## src/rtl/mapper_pkg.sv

```systemverilog
// Shared constants and types for the banked 4510-style address mapper.
// Opcodes, MAP sequencer states and hypervisor register select codes.
package mapper_pkg;

  localparam logic [7:0] MAP_OPC = 8'h5C;
  localparam logic [7:0] EOM_OPC = 8'hEA;

  typedef enum logic [2:0] {
    ST_IDLE,
    ST_LD_A,
    ST_LD_X,
    ST_LD_Y,
    ST_LD_Z
  } map_state_e;

  localparam logic [2:0] SEL_Z     = 3'd0;
  localparam logic [2:0] SEL_Y     = 3'd1;
  localparam logic [2:0] SEL_X     = 3'd2;
  localparam logic [2:0] SEL_A     = 3'd3;
  localparam logic [2:0] SEL_MB_LO = 3'd4;
  localparam logic [2:0] SEL_MB_HI = 3'd5;

endpackage

```

## src/rtl/mapper_set_regs.sv

```systemverilog
// One map register set: offset, region enables and MB bits for both halves.
// A single write port is shared by the MAP sequencer and the hypervisor.
module mapper_set_regs
  import mapper_pkg::*;
(
  input  logic        clk,
  input  logic        reset,
  input  logic        we,
  input  logic [2:0]  sel,
  input  logic [7:0]  wdata,
  input  logic [2:0]  rd_sel,
  output logic [7:0]  rdata,
  output logic [19:0] off_lo,
  output logic [19:0] off_hi,
  output logic [3:0]  en_lo,
  output logic [3:0]  en_hi
);

  logic [1:0][7:0] lo8_q, lo8_d;
  logic [1:0][3:0] hi4_q, hi4_d;
  logic [1:0][3:0] en_q, en_d;
  logic [1:0][7:0] mb_q, mb_d;

  always_comb begin
    lo8_d = lo8_q;
    hi4_d = hi4_q;
    en_d  = en_q;
    mb_d  = mb_q;
    if (we) begin
      case (sel)
        SEL_A: lo8_d[0] = wdata;
        SEL_X: begin
          en_d[0]  = wdata[7:4];
          hi4_d[0] = wdata[3:0];
        end
        SEL_Y: lo8_d[1] = wdata;
        SEL_Z: begin
          en_d[1]  = wdata[7:4];
          hi4_d[1] = wdata[3:0];
        end
        SEL_MB_LO: mb_d[0] = wdata;
        SEL_MB_HI: mb_d[1] = wdata;
        default: ;
      endcase
    end
  end

  always_comb begin
    rdata = 8'h00;
    case (rd_sel)
      SEL_Z:     rdata = {en_q[1], hi4_q[1]};
      SEL_Y:     rdata = lo8_q[1];
      SEL_X:     rdata = {en_q[0], hi4_q[0]};
      SEL_A:     rdata = lo8_q[0];
      SEL_MB_LO: rdata = mb_q[0];
      SEL_MB_HI: rdata = mb_q[1];
      default:   rdata = 8'h00;
    endcase
  end

  always_ff @(posedge clk or negedge reset) begin
    if (!reset) begin
      lo8_q <= '0;
      hi4_q <= '0;
      en_q  <= '0;
      mb_q  <= '0;
    end else begin
      lo8_q <= lo8_d;
      hi4_q <= hi4_d;
      en_q  <= en_d;
      mb_q  <= mb_d;
    end
  end

  assign off_lo = {mb_q[0], hi4_q[0], lo8_q[0]};
  assign off_hi = {mb_q[1], hi4_q[1], lo8_q[1]};
  assign en_lo  = en_q[0];
  assign en_hi  = en_q[1];

endmodule

```

## src/rtl/mapper_banked.sv

```systemverilog
// Banked MAP unit: translates core addresses through selectable map sets,
// sequences the MAP/EOM opcodes itself and masks interrupts while mapping.
module mapper_banked
  import mapper_pkg::*;
#(
  parameter int PADDR_W  = 20,
  parameter int NUM_SETS = 2,
  parameter int SET_W    = $clog2(NUM_SETS)
) (
  input  logic               clk,
  input  logic               reset,
  input  logic               ready,
  input  logic               sync,
  input  logic [7:0]         data_i,
  input  logic [7:0]         data_o,
  input  logic [15:0]        core_address_next,
  input  logic [SET_W-1:0]   active_set,
  input  logic [SET_W-1:0]   load_set,
  input  logic               ext_irq,
  input  logic               ext_nmi,
  output logic               cpu_irq,
  output logic               cpu_nmi,
  input  logic               hv_we,
  input  logic [SET_W-1:0]   hv_set,
  input  logic [2:0]         hv_sel,
  input  logic [7:0]         hv_wdata,
  output logic [7:0]         hv_rdata,
  output logic               map_busy,
  output logic [PADDR_W-1:0] address,
  output logic [PADDR_W-1:0] address_next,
  output logic               map,
  output logic               map_next
);

  map_state_e         state_q, state_d;
  logic               int_en_q, int_en_d;
  logic               nmi_pend_q, nmi_pend_d;
  logic               nmi_prev_q, nmi_prev_d;
  logic [PADDR_W-1:0] addr_q, addr_d;
  logic               map_q, map_d;

  logic       map_det, eom_det;
  logic       core_we, hv_ok;
  logic [2:0] core_sel;

  logic [19:0] off_lo_s [NUM_SETS];
  logic [19:0] off_hi_s [NUM_SETS];
  logic [3:0]  en_lo_s  [NUM_SETS];
  logic [3:0]  en_hi_s  [NUM_SETS];
  logic [7:0]  rdata_s  [NUM_SETS];

  assign map_det  = ready & sync & (data_i == MAP_OPC);
  assign eom_det  = ready & sync & (data_i == EOM_OPC);
  assign map_busy = (state_q != ST_IDLE) | map_det;
  assign hv_ok    = hv_we & ready & ~map_busy;

  always_comb begin
    state_d  = state_q;
    core_we  = 1'b0;
    core_sel = SEL_A;
    if (ready) begin
      unique case (state_q)
        ST_IDLE: if (map_det) state_d = ST_LD_A;
        ST_LD_A: begin
          core_we  = 1'b1;
          core_sel = SEL_A;
          state_d  = ST_LD_X;
        end
        ST_LD_X: begin
          core_we  = 1'b1;
          core_sel = SEL_X;
          state_d  = ST_LD_Y;
        end
        ST_LD_Y: begin
          core_we  = 1'b1;
          core_sel = SEL_Y;
          state_d  = ST_LD_Z;
        end
        ST_LD_Z: begin
          core_we  = 1'b1;
          core_sel = SEL_Z;
          state_d  = ST_IDLE;
        end
        default: state_d = ST_IDLE;
      endcase
    end
  end

  for (genvar s = 0; s < NUM_SETS; s++) begin : g_set
    logic we_s;
    assign we_s = (core_we & (load_set == SET_W'(s)))
                | (hv_ok & (hv_set == SET_W'(s)));
    mapper_set_regs u_regs (
      .clk    (clk),
      .reset  (reset),
      .we     (we_s),
      .sel    (core_we ? core_sel : hv_sel),
      .wdata  (core_we ? data_o : hv_wdata),
      .rd_sel (hv_sel),
      .rdata  (rdata_s[s]),
      .off_lo (off_lo_s[s]),
      .off_hi (off_hi_s[s]),
      .en_lo  (en_lo_s[s]),
      .en_hi  (en_hi_s[s])
    );
  end

  assign hv_rdata = rdata_s[hv_set];

  logic               half;
  logic [1:0]         region;
  logic [19:0]        off;
  logic [3:0]         en;
  logic [27:0]        base;
  logic               hit;
  logic [PADDR_W-1:0] phys;

  assign half   = core_address_next[15];
  assign region = core_address_next[14:13];
  assign off    = half ? off_hi_s[active_set] : off_lo_s[active_set];
  assign en     = half ? en_hi_s[active_set] : en_lo_s[active_set];
  assign base   = {off, 8'h00};
  assign hit    = en[region];
  // Carry out of bit 19 runs into the MB bits and wraps at the top.
  assign phys   = hit ? PADDR_W'(base) + PADDR_W'(core_address_next)
                      : PADDR_W'(core_address_next);

  always_comb begin
    int_en_d   = int_en_q;
    nmi_pend_d = nmi_pend_q;
    nmi_prev_d = nmi_prev_q;
    addr_d     = addr_q;
    map_d      = map_q;
    if (ready) begin
      addr_d     = phys;
      map_d      = hit;
      nmi_prev_d = ext_nmi;
      if (eom_det) int_en_d = 1'b1;
      if (state_q == ST_LD_A) int_en_d = 1'b0;
      if (int_en_q) nmi_pend_d = 1'b0;
      else if (ext_nmi & ~nmi_prev_q) nmi_pend_d = 1'b1;
    end
  end

  always_ff @(posedge clk or negedge reset) begin
    if (!reset) begin
      state_q    <= ST_IDLE;
      int_en_q   <= 1'b1;
      nmi_pend_q <= 1'b0;
      nmi_prev_q <= 1'b0;
      addr_q     <= '0;
      map_q      <= 1'b0;
    end else begin
      state_q    <= state_d;
      int_en_q   <= int_en_d;
      nmi_pend_q <= nmi_pend_d;
      nmi_prev_q <= nmi_prev_d;
      addr_q     <= addr_d;
      map_q      <= map_d;
    end
  end

  assign address_next = addr_d;
  assign map_next     = map_d;
  assign address      = addr_q;
  assign map          = map_q;
  assign cpu_irq      = ext_irq & int_en_q;
  assign cpu_nmi      = int_en_q & (ext_nmi | nmi_pend_q);

endmodule

```

## config.mk

```make
export PLATFORM = asap7
export DESIGN_NAME = mapper_banked
export DESIGN_NICKNAME = d
export VERILOG_FILES = /design/src/rtl/mapper_pkg.sv /design/src/rtl/mapper_set_regs.sv /design/src/rtl/mapper_banked.sv
export SDC_FILE = /design/constraint.sdc
export NUM_CORES = 1
export LEC_CHECK = 0
export BUFFER_PORTS_ARGS = -buffer_cell BUFx2_ASAP7_75t_R
export CAP_MARGIN = 20
export CORE_MARGIN = 2.5
export CORE_UTILIZATION = 40
export CORNER = TC
export CTS_BUF_LIST = BUFx8_ASAP7_75t_R
export DETAILED_ROUTE_END_ITERATION = 10
export HOLD_SLACK_MARGIN = 8.0
export SYNTH_ARGS = -nofsm -noshare
export SYNTH_HDL_FRONTEND = slang
export SYNTH_HIERARCHICAL = 1
export SYNTH_MINIMUM_KEEP_SIZE = 0
export SYNTH_SLANG_ARGS = --single-unit
export TNS_END_PERCENT = 10
```

## constraint.sdc

```tcl
# times in ps, capacitances in fF
create_clock -name clk -period 460 [get_ports clk]
set_clock_uncertainty 5 [all_clocks]
set_input_delay 46 -clock clk [delete_from_list [all_inputs] [get_ports clk]]
set_output_delay 46 -clock clk [all_outputs]
set_load 3 [all_outputs]
```

-- After elaboration in Yosys (flattened, before gate mapping)
Index checks and enable logic that the tools add are counted.
- flip-flop bits (word level): 123
- input port bits: 53
- output and inout port bits: 53
- word-level logic and storage cells: 123
- add/subtract/negate cells: 1
- magnitude comparators: 3
- equality and inequality tests: 17
- mux-type cells: 36
- bitwise logic cells: 22
- reduce and logical (&&, ||, !) cells: 22
- operators with widths (kind ; number):
    $pmux 8 s6 ; 2
    $mux 12 ; 7
    $mux 20 ; 2
    $mux 8 ; 4
    $reduce_and 2->1 ; 15
    $mux 4 ; 7
    $add 20x16->20 ; 1
    $eq 3x2->1 const B ; 6
    $eq 3x3->1 const B ; 5
    $and 1x1->1 ; 12
    $pmux 3 s4 ; 1
    $eq 3x1->1 const B ; 3
    $logic_not 3->1 ; 3
    $mux 3 ; 3
    $eq 8x7->1 const B ; 1
    $eq 8x8->1 const B ; 1
    $mux 1 ; 8
    $pmux 2 s3 ; 1
    $ge 2x2->1 const B ; 2
    $not 1->1 ; 4
    $not 1->2 ; 2
    $or 1x1->1 ; 4
    $reduce_bool 2->1 ; 2
    $reduce_or 4->1 ; 1
    other kinds (4) ; 4

-- Longest topological paths before layout
Gate-level depths: netlist of run 1.
- depth after elaboration: 9
- mapped depth: 13

-- Cells and area by module
The synthesis of run 1 kept the hierarchy.
- modules (own cells, without submodules) (module ; instances ; cells each ; area each (um^2)):
    mapper_set_regs ; 2 ; 286 ; 38.754
    mapper_banked ; 1 ; 381 ; 43.623

-- Worst setup path before layout of run 1
OpenSTA, ideal clock, no wires.
- path type: in2out
- start point: input core_address_next[15]
- end point: output address_next[18]
- arrival time: 387.1 ps
- setup slack: 21.9 ps
- stages: 13
- path buffers: 2
- cells stage by stage: BUFx6f -> BUFx6f -> NAND2x1 -> OA211x2 -> OR3x1 -> FAx1 -> INVx1 -> OA31x2 -> OA31x2 -> OA31x2 -> OA21x2 -> AND4x1 -> OR3x2
- longest elaborated chain between the ends: 5
- elaborated cells on any way between the ends: 7
- classes of those cells: add/sub (1); mux (6)
- RTL lines (item ; RTL line ; text):
    start, declared ; mapper_banked.sv:16 ; input logic [15:0] core_address_next,
    branches (longest 3 deep; another with $add 20x16->20) ; -- ;
    $mux 20 * ; mapper_banked.sv:125 ; assign phys = hit ? PADDR_W'(base) + PADDR_W'(core_address_next)
    $mux 20 * ; mapper_banked.sv:134 ; if (ready) begin
    end, declared ; mapper_banked.sv:30 ; output logic [PADDR_W-1:0] address_next,
Every way passes the cells marked *. The select of a mux whose other input is x is not followed.

-- Worst setup path in the final report of run 1
- start point: register g_set[1].u_regs.lo8_q (netlist bit g_set[1].u_regs/off_hi[0])
- end point: output address_next[18]
- longest elaborated chain between the ends: 7
- RTL lines (item ; RTL line ; text):
    start, declared ; mapper_set_regs.sv:19 ; logic [1:0][7:0] lo8_q, lo8_d;
    start signal, assigned ; mapper_set_regs.sv:68 ; lo8_q <= lo8_d;
    $mux 12 (not written as such) (3 in a row) ; mapper_banked.sv:120 ; assign off = half ? off_hi_s[active_set] : off_lo_s[active_set];
    $mux 12 ; mapper_banked.sv:120 ;
    $add 20x16->20 ; mapper_banked.sv:125 ;
    $mux 20 ; mapper_banked.sv:125 ;
    $mux 20 ; mapper_banked.sv:134 ;
No other way between the ends. The select of a mux whose other input is x is not followed.

==> results.json, run 1 <==
{
  "grt_pass1_wl_um": 4800,
  "io_buffer_count": 105,
  "total_power_mw": 1.81,
  "dp_slack_ps": 2.92,
  "slew_headroom": 0.558,
  "drive_gt1_frac": 0.322,
  "die_area_um2": 500,
  "report.final.hold_viol_count": 0,
  "cts_buffer_depth": 2,
  "max_freq_ghz": 1.93,
  "antenna_left": 0,
  "slew_violations": 0,
  "outcome": "finished, violations left",
  "core_um2": 294,
  "seq_power_share": 0.360,
  "switching_power_mw": 0.713,
  "synth_area_per_cell_um2": 0.128,
  "remaining_drc_errors": 0,
  "finalSetupViolations": 9,
  "rsz0062_at_grt": "true",
  "leakagePower_nw": 95.0,
  "cp-start-kind": "register",
  "clock-sinks": 123,
  "required_ps": 409,
  "r2r-end": "g_set[1].u_regs/off_lo[8]",
  "grt.overflow.total": 0,
  "fin_crit_ps": 519,
  "die_h_um": 22.4,
  "critPathMaxFanout": 3,
  "cts_made_buffers": 17,
  "multiInputGateArea_um2": 59.4,
  "ios": 106,
  "gp_congestion": 0.609,
  "ctsHtreeMaxLevel": 4,
  "vias": 9220,
  "syn_inst": 939,
  "irDropWorstVdd_mv": 2.85,
  "clk_pin_slew_ps": 17,
  "reg2reg_from": "state_q[1]",
  "area_delta_synth_final_pct": 16.1,
  "whs_endpoint": "address[7]",
  "powerDensity_nw_per_um2": 12900,
  "p_int_mw": 1.09,
  "combPwrFrac": 0.477,
  "place_area_um2": 134,
  "cp.arrival_ps": 468,
  "period_share": 1.13,
  "routedWlPerCell_um": 2.43,
  "vias_per_cell": 6.96,
  "drtPass1Iterations": 4,
  "hold_slack_ps": 15.1,
  "switching_share": 0.395,
  "netlist_area_um2": 121,
  "die_w_um": 22.4,
  "start_util": 0.410,
  "fin_area_um2": 140,
  "yosys_warnings": 34,
  "hold_depth": 3,
  "cts-root-buf": "BUFx8",
  "drt-total-wl_um": 3220,
  "seq_area_um2": 46.6,
  "first_iter_violations": 194,
  "ff2ff_setup_slack_ps": 43,
  "worst_pin_slew_ps": 141,
  "maxCapViolCount": 0,
  "antenna_cells": 0,
  "n_fill_cell": 1621,
  "clockPowerShare": 0.163,
  "violations": "negative setup slack",
  "grt_pass1_vias": 7959,
  "rr_worst_depth": 9,
  "layout_commonest_cell": "INVx1",
  "final_cell_mix": "INVx1, DFFASRHQNx1, TIEHIx1",
  "cts_tree": "done",
  "timing.final.ws_setup_ps": -59.2,
  "critPathKind": "reg -> out",
  "hold_path_startpoint": "core_address_next[7]",
  "insertion_delay_ps": 64,
  "startpoint": "g_set[1].u_regs/off_hi[0]",
  "hold_path.class": "in -> reg",
  "num_rows": 63,
  "end_kind": "output pin",
  "hpwlAfterDp_um": 2390,
  "grt_max_degree": 65,
  "layout.nets": 1239,
  "gr-usage-all-layers": 0.0761
}
-- worst max-delay path: stages (launching register included) --
cell,delay (ps)
DFFASRHQNx1,63
INVx1,20
NAND2x1,10
OA211x2,37
OR3x1,34
FAx1,29
INVx1,19
OA31x2,27
OA31x2,27
OA31x2,31
OA21x2,30
AND4x1,18
OR3x2,37
BUFx6f,20
-- power by group through the flow --
stage	logic [mW]	registers [mW]	clock network, mW
2_1_floorplan	0.685	0.639	0
3_3_place_gp	0.839	0.657	0
3_5_place_dp	0.842	0.656	0
4_1_cts	0.860	0.649	0.298
5_1_grt	0.904	0.660	0.308
6_report	0.862	0.650	0.294
-- registers in the layout, summed over array words and instances, names as in the netlist --
| register | count |
|---|---|
| map | 1 |
| nmi_prev_q | 1 |
| g_set.u_regs/off_lo | 40 |
| nmi_pend_q | 1 |
| g_set.u_regs/off_hi | 40 |
| g_set.u_regs/en_hi | 8 |
| int_en_q | 1 |
| state_q | 3 |
| address | 20 |
| g_set.u_regs/en_lo | 8 |
-- worst max path at each step --
stage                                  end  slack, ps  cells after the start
after global placement    address_next[18]          5                     13
after detailed placement  address_next[18]          3                     13
after CTS                 address_next[18]        -59                     13
final                     address_next[18]        -59                     13
after floorplan           address_next[18]         22                     13
after global routing      address_next[18]        -74                     13
-- final cells by class --
cell class | instances | share of cell area
Inverter | 164 | 0.0530
Multi-Input combinational cell | 596 | 0.425
Clock inverter | 13 | 0.00813
Clock buffer | 19 | 0.0238
Tap cell | 126 | 0.0263
Timing Repair Buffer | 160 | 0.0925
Tie cell | 123 | 0.0384
Sequential cell | 123 | 0.333
-- per-stage QoR --
step,setup TNS [ps],std cells,utilization
after floorplan,0,1059,-
after global placement,0,1277,0.455
after detailed placement,0,1277,0.455
after CTS,-303,1323,0.475
after global routing,-448,1324,0.476
final,-300,1324,0.476
-- repair_timing --
| item | 4_1_cts | 5_1_grt |
|---|---|---|
| setup endpoints to repair | 9 | 12 |
| hold buffers | 12 | 1 |
| hold endpoints to repair | 47 | 2 |
| setup buffers | 2 | 0 |
| pin swaps | 4 | 1 |
| resized for setup | 13 | 4 |
-- layer usage --
layer | global-route usage | wire length [um] | part of all wire | vias up
M6 | 0 | 0 | 0 | 0
M4 | 0.0267 | 353 | 0.11 | 42
M3 | 0.138 | 1440 | 0.45 | 510
M2 | 0.192 | 1370 | 0.43 | 5212
M7 | 0 | 0 | 0 | -
M5 | 0.0150 | 59 | 0.018 | 0
M1 | - | - | - | 3456
Power figures use the tool's default switching activity.
==> run 2, diff against run 1 <==
CORE_MARGIN = 1   (was 2.5)
==> run 2 against run 1 <==
Compared with the run above: the flow still finishes with violations (negative setup slack); non-clock buffer count is the same; via count grew 0.22%; first-iteration DRC count grew 73%; clock-buffer cell count grew 1; register-to-register slack gained 8 ps; final area shrank 0.10%; largest cell class unchanged; setup slack gained 1.0 ps.
==> results.json, run 2 (synthesis results as in run 1) <==
{
  "cts-root-buf": "BUFx8",
  "slew_violations": 0,
  "vias": 9240,
  "use_m2": 0.242,
  "drt-total-wl_um": 3010,
  "fin_area_um2": 140,
  "routedWlPerCell_um": 2.27,
  "cp-start-kind": "register",
  "num_rows": 63,
  "drtPass1Iterations": 4,
  "m3_usage": 0.191,
  "slew_headroom": 0.262,
  "clk_pin_slew_ps": 17,
  "remaining_drc_errors": 0,
  "start_util": 0.410,
  "leakagePower_nw": 94.7,
  "required_ps": 409,
  "critPathBufInv": 3,
  "die_w_um": 19.4,
  "globalRoute.busiestLayer": "M2",
  "grt_pass1_vias": 7962,
  "critPathSlowestCell": "DFFASRHQNx1",
  "vias_per_cell": 6.98,
  "finalSetupViolations": 9,
  "use_m4": 0.0278,
  "worst_pin_slew_ps": 236,
  "violations": "negative setup slack",
  "clock-sinks": 123,
  "cts_tree": "done",
  "max_freq_ghz": 1.93,
  "dp.cells": 1275,
  "first_iter_violations": 335,
  "grt.overflow.total": 0,
  "final_cell_mix": "INVx1, DFFASRHQNx1, TIEHIx1",
  "die_area_um2": 375,
  "hpwlAfterDp_um": 2200,
  "antenna_left": 0,
  "irDropWorstVdd_mv": 3.27,
  "end_kind": "output pin",
  "path_delay_family": "compound AO/OA/AOI/OAI gates",
  "path_cells": "INVx1 -> NAND2x1 -> OA211x2 -> OR3x1 -> FAx1 -> INVx1 -> OA31x2 -> OA31x2 -> OA31x2 -> OA21x2 -> AND4x1 -> OR3x2 -> BUFx6f",
  "stdcell_count": 1324,
  "antenna_cells": 0,
  "rr_worst_depth": 9,
  "cts_made_buffers": 17,
  "critPathMaxFanout": 3,
  "total_power_mw": 1.80,
  "r2r-end": "g_set[0].u_regs/off_hi[3]",
  "insertion_delay_ps": 65,
  "startpoint": "g_set[1].u_regs/off_hi[0]",
  "ctsHtreeMaxLevel": 4,
  "io_buffer_count": 105,
  "drive_gt1_frac": 0.319,
  "crit_cells": 13,
  "rsz0062_at_grt": "true",
  "layout.nets": 1239,
  "ios": 106,
  "place_area_um2": 134,
  "fin_crit_ps": 518,
  "hold_path.class": "in -> reg",
  "ff2ff_setup_slack_ps": 51,
  "outcome": "finished, violations left",
  "area_delta_synth_final_pct": 16.0,
  "core_um2": 294,
  "maxCapViolCount": 0,
  "critPathKind": "reg -> out",
  "grt_max_degree": 78,
  "powerDensity_nw_per_um2": 12900,
  "period_share": 1.13,
  "reg2reg_from": "state_q[1]",
  "die_h_um": 19.4,
  "gr-usage-all-layers": 0.0983,
  "layout_commonest_cell": "INVx1",
  "path_common_cell": "OA31x2",
  "timing.final.ws_setup_ps": -58.2,
  "grt_pass1_wl_um": 4480,
  "gp_congestion": 0.620,
  "report.final.hold_viol_count": 0,
  "cp.arrival_ps": 467,
  "cts_buffer_depth": 2,
  "crit_path_max_incr_delay_ps": 62,
  "crit_end": "address_next[18]",
  "n_fill_cell": 1630
}
[run 2: cell count changes in the layout (fill, tap and decap cells not counted)]
| cell | delta |
|---|---|
| BUFx6f | +1 |
| BUFx8 | +1 |
| BUFx3 | +1 |
| INVx5 | -2 |
| INVx6 | -1 |
| BUFx2 | -1 |
| INVx3 | -1 |
| BUFx10 | -1 |
| INVx1 | +4 |
| INVx2 | -1 |
[run 2: stage by stage]
step | hold slack [ps] | worst slack (ps) | TNS (ps) | util
after floorplan | 14.3 | 21.9 | 0 | -
after global placement | 53.8 | 6.38 | 0 | 0.455
after detailed placement | 54.5 | 5.25 | 0 | 0.455
after CTS | 10.9 | -56.9 | -297 | 0.475
after global routing | 12.8 | -69.6 | -416 | 0.476
final | 15.7 | -58.2 | -303 | 0.476
[run 2: worst min-delay path by stage]
stage | end | start | slack [ps] | cells past startpoint
after detailed placement | address[9] | address[9] | 54 | 1
after global routing | address[7] | core_address_next[7] | 13 | 3
after global placement | address[9] | address[9] | 54 | 1
after floorplan | int_en_q | reset | 14 | 0
final | address[7] | core_address_next[7] | 16 | 3
after CTS | nmi_prev_q | reset | 11 | 2
[run 2: where the power goes]
group	leakage, nW	internal [mW]	total (mW)	switching (mW)
Combinational	66.5	0.421	0.865	0.443
Sequential	22.5	0.522	0.649	0.126
Clock	5.72	0.156	0.290	0.134
Total	94.7	1.10	1.80	0.703
[run 2: worst register-to-register path: cells and delay by family, from the launching register on]
family	cells	stage delay, ps
compound gates	2	82
buf+inv	2	53
flops	1	78
xor+xnor	1	53
simple gates	4	119
[run 2: layout make-up]
class / instances / area [um2] / area share
inverter: 164 / 7.39 / 0.0529
clock buffer: 20 / 3.50 / 0.0250
multi-input combinational: 596 / 59.4 / 0.425
tie: 123 / 5.38 / 0.0385
timing repair buffer: 160 / 12.9 / 0.0923
sequential: 123 / 46.6 / 0.334
tap: 126 / 3.67 / 0.0263
clock inverter: 12 / 0.889 / 0.00636
[run 2: what timing repair did]
item / CTS / global route
endpoints found under the setup margin: 9 / 11
resized for setup: 12 / 2
setup buffers: 4 / 1
hold endpoints to repair: 54 / 2
pin swaps: 2 / 0
hold buffers: 11 / 1
[run 2: routing by layer]
metal	wire [um]	vias up
M7	0	-
M6	5	0
M5	60	3
M4	311	65
M3	1410	604
M2	1230	5113
M1	-	3455
==> run 3, diff against run 2 <==
RECOVER_POWER = 100   (was not set)
SLEW_MARGIN = 20   (was not set)
==> run 3 against run 2 <==
Compared with the run above: the run ends with max-slew violations, negative setup slack unresolved; die area stayed put; combinational power hardly changed; routed wire length is 0.20% higher.
==> results.json, run 3 (synthesis results as in run 1) <==
{
  "worst_pin_slew_ps": 431,
  "period_share": 1.13,
  "m2Wirelength_um": 1230,
  "die_w_um": 19.4,
  "die_h_um": 19.4,
  "drive_gt1_frac": 0.313,
  "path_delay_family": "compound AO/OA/AOI/OAI gates",
  "dr_wl_m3_um": 1420,
  "num_rows": 63,
  "cts_buffer_depth": 2,
  "outcome": "finished, violations left",
  "path_common_cell": "OA31x2",
  "powerDensity_nw_per_um2": 12900,
  "clk_pin_slew_ps": 17,
  "vias_per_cell": 6.98,
  "path_cells": "INVx1 -> NAND2x1 -> OA211x2 -> OR3x1 -> FAx1 -> INVx1 -> OA31x2 -> OA31x2 -> OA31x2 -> OA21x2 -> AND4x1 -> OR3x2 -> BUFx6f",
  "gp_congestion": 0.620,
  "hold_path.class": "in -> reg",
  "insertion_delay_ps": 65,
  "clock-sinks": 123,
  "area_delta_synth_final_pct": 15.7,
  "critPathKind": "reg -> out",
  "crit_path_max_incr_delay_ps": 63,
  "critPathBufInv": 3,
  "irDropWorstVdd_mv": 3.27,
  "layout.nets": 1239,
  "antenna_cells": 0,
  "route.m4.wl_um": 310,
  "maxCapViolCount": 0,
  "finalSetupViolations": 11,
  "io_buffer_count": 105,
  "ios": 106,
  "max_freq_ghz": 1.93,
  "rsz0062_at_grt": "true",
  "cts-root-buf": "BUFx8",
  "cts_made_buffers": 17,
  "timing.final.ws_setup_ps": -58.7,
  "start_util": 0.410,
  "end_kind": "output pin",
  "fin_util": 0.474,
  "report.final.hold_viol_count": 0,
  "grt_pass1_vias": 7962,
  "gr-usage-all-layers": 0.0983,
  "core_um2": 294,
  "antenna_left": 0,
  "ff2ff_setup_slack_ps": 31,
  "cp.arrival_ps": 468,
  "fin_crit_ps": 519,
  "hold_slack_ps": 16.1,
  "grt.overflow.total": 0,
  "remaining_drc_errors": 0,
  "ctsHtreeMaxLevel": 4,
  "die_area_um2": 375,
  "layout_commonest_cell": "INVx1",
  "critPathMaxFanout": 3,
  "required_ps": 409,
  "routedWlPerCell_um": 2.28,
  "drtPass1Iterations": 4,
  "vias": 9240,
  "grt_pass1_wl_um": 4480,
  "slew_headroom": -0.348,
  "drt-total-wl_um": 3020,
  "violations": "max-slew violations, negative setup slack",
  "grt_max_degree": 78,
  "cp-start-kind": "register",
  "leakagePower_nw": 93.8,
  "final_cell_mix": "INVx1, DFFASRHQNx1, TIEHIx1",
  "first_iter_violations": 327,
  "cts_tree": "done",
  "hpwlAfterDp_um": 2200,
  "critPathSlowestCell": "DFFASRHQNx1",
  "slew_violations": 78
}
## run 3: cell types whose count changed in the layout (fill, tap and decap cells not counted)
cell | previous run | this run
BUFx2 | 107 | 116
BUFx3 | 45 | 38
AND4x1 | 12 | 16
AND4x2 | 5 | 1
BUFx6f | 8 | 6
INVx1 | 154 | 156
INVx2 | 11 | 9
NAND2x1 | 105 | 106
NAND2x2 | 1 | 0
## run 3: worst paths after layout
path | start | to | cells after the start
min in group asynchronous | reset | nmi_pend_q | 3
max in group asynchronous | reset | g_set[0].u_regs/off_hi[18] | 4
worst min-delay path | core_address_next[7] | address[7] | 3
worst max register to register | state_q[1] | g_set[0].u_regs/off_lo[3] | 9
worst max-delay path | g_set[1].u_regs/off_hi[0] | address_next[18] | 13
worst min register to register | address[9] | address[9] | 1
## run 3: layout make-up
| type | instances | area, um2 |
|---|---|---|
| Clock buffer | 20 | 3.50 |
| Clock inverter | 12 | 0.889 |
| Fill cell | 1636 | 155 |
| Inverter | 164 | 7.36 |
| Multi-Input combinational cell | 596 | 59.3 |
| Sequential cell | 123 | 46.6 |
| Tap cell | 126 | 3.67 |
| Tie cell | 123 | 5.38 |
| Timing Repair Buffer | 160 | 12.7 |
## run 3: per-layer routing
layer	global-route usage	part of all wire
M4	0.0278	0.10
M7	0.000153	0
M6	0.000170	0
M3	0.191	0.47
M5	0.0206	0.019
M2	0.242	0.41
## run 3: timing repair
action                                  in CTS  in global routing
pin swaps                                    2                  0
resized for setup                           12                  2
setup buffers                                4                  1
endpoints found under the setup margin       9                 11
endpoints found under the hold margin       54                  2
cloned                                       0                  0
hold buffers                                11                  1
## run 3: metrics by stage
| step | power (mW) | instances | TNS [ps] | setup WS [ps] | instance area (um2) |
|---|---|---|---|---|---|
| 5_1_grt | 1.86 | 1324 | -457 | -69.6 | 139 |
| 3_5_place_dp | 1.50 | 1275 | 0 | 5.25 | 134 |
| 3_3_place_gp | 1.49 | 1275 | 0 | 6.38 | 134 |
| 4_1_cts | 1.80 | 1322 | -297 | -56.9 | 140 |
| 6_report | 1.80 | 1324 | -325 | -58.7 | 139 |
| 2_1_floorplan | 1.32 | 1059 | 0 | 21.9 | 126 |
## run 3: power breakdown
| part | internal (mW) | switching, mW | leakage [nW] |
|---|---|---|---|
| logic | 0.419 | 0.443 | 65.6 |
| clock network | 0.156 | 0.134 | 5.72 |
| registers | 0.523 | 0.126 | 22.5 |
## run 3: worst min-delay path, stage by stage
cell    delay [ps]
BUFx2           15
AND2x2          17
AO21x1          20
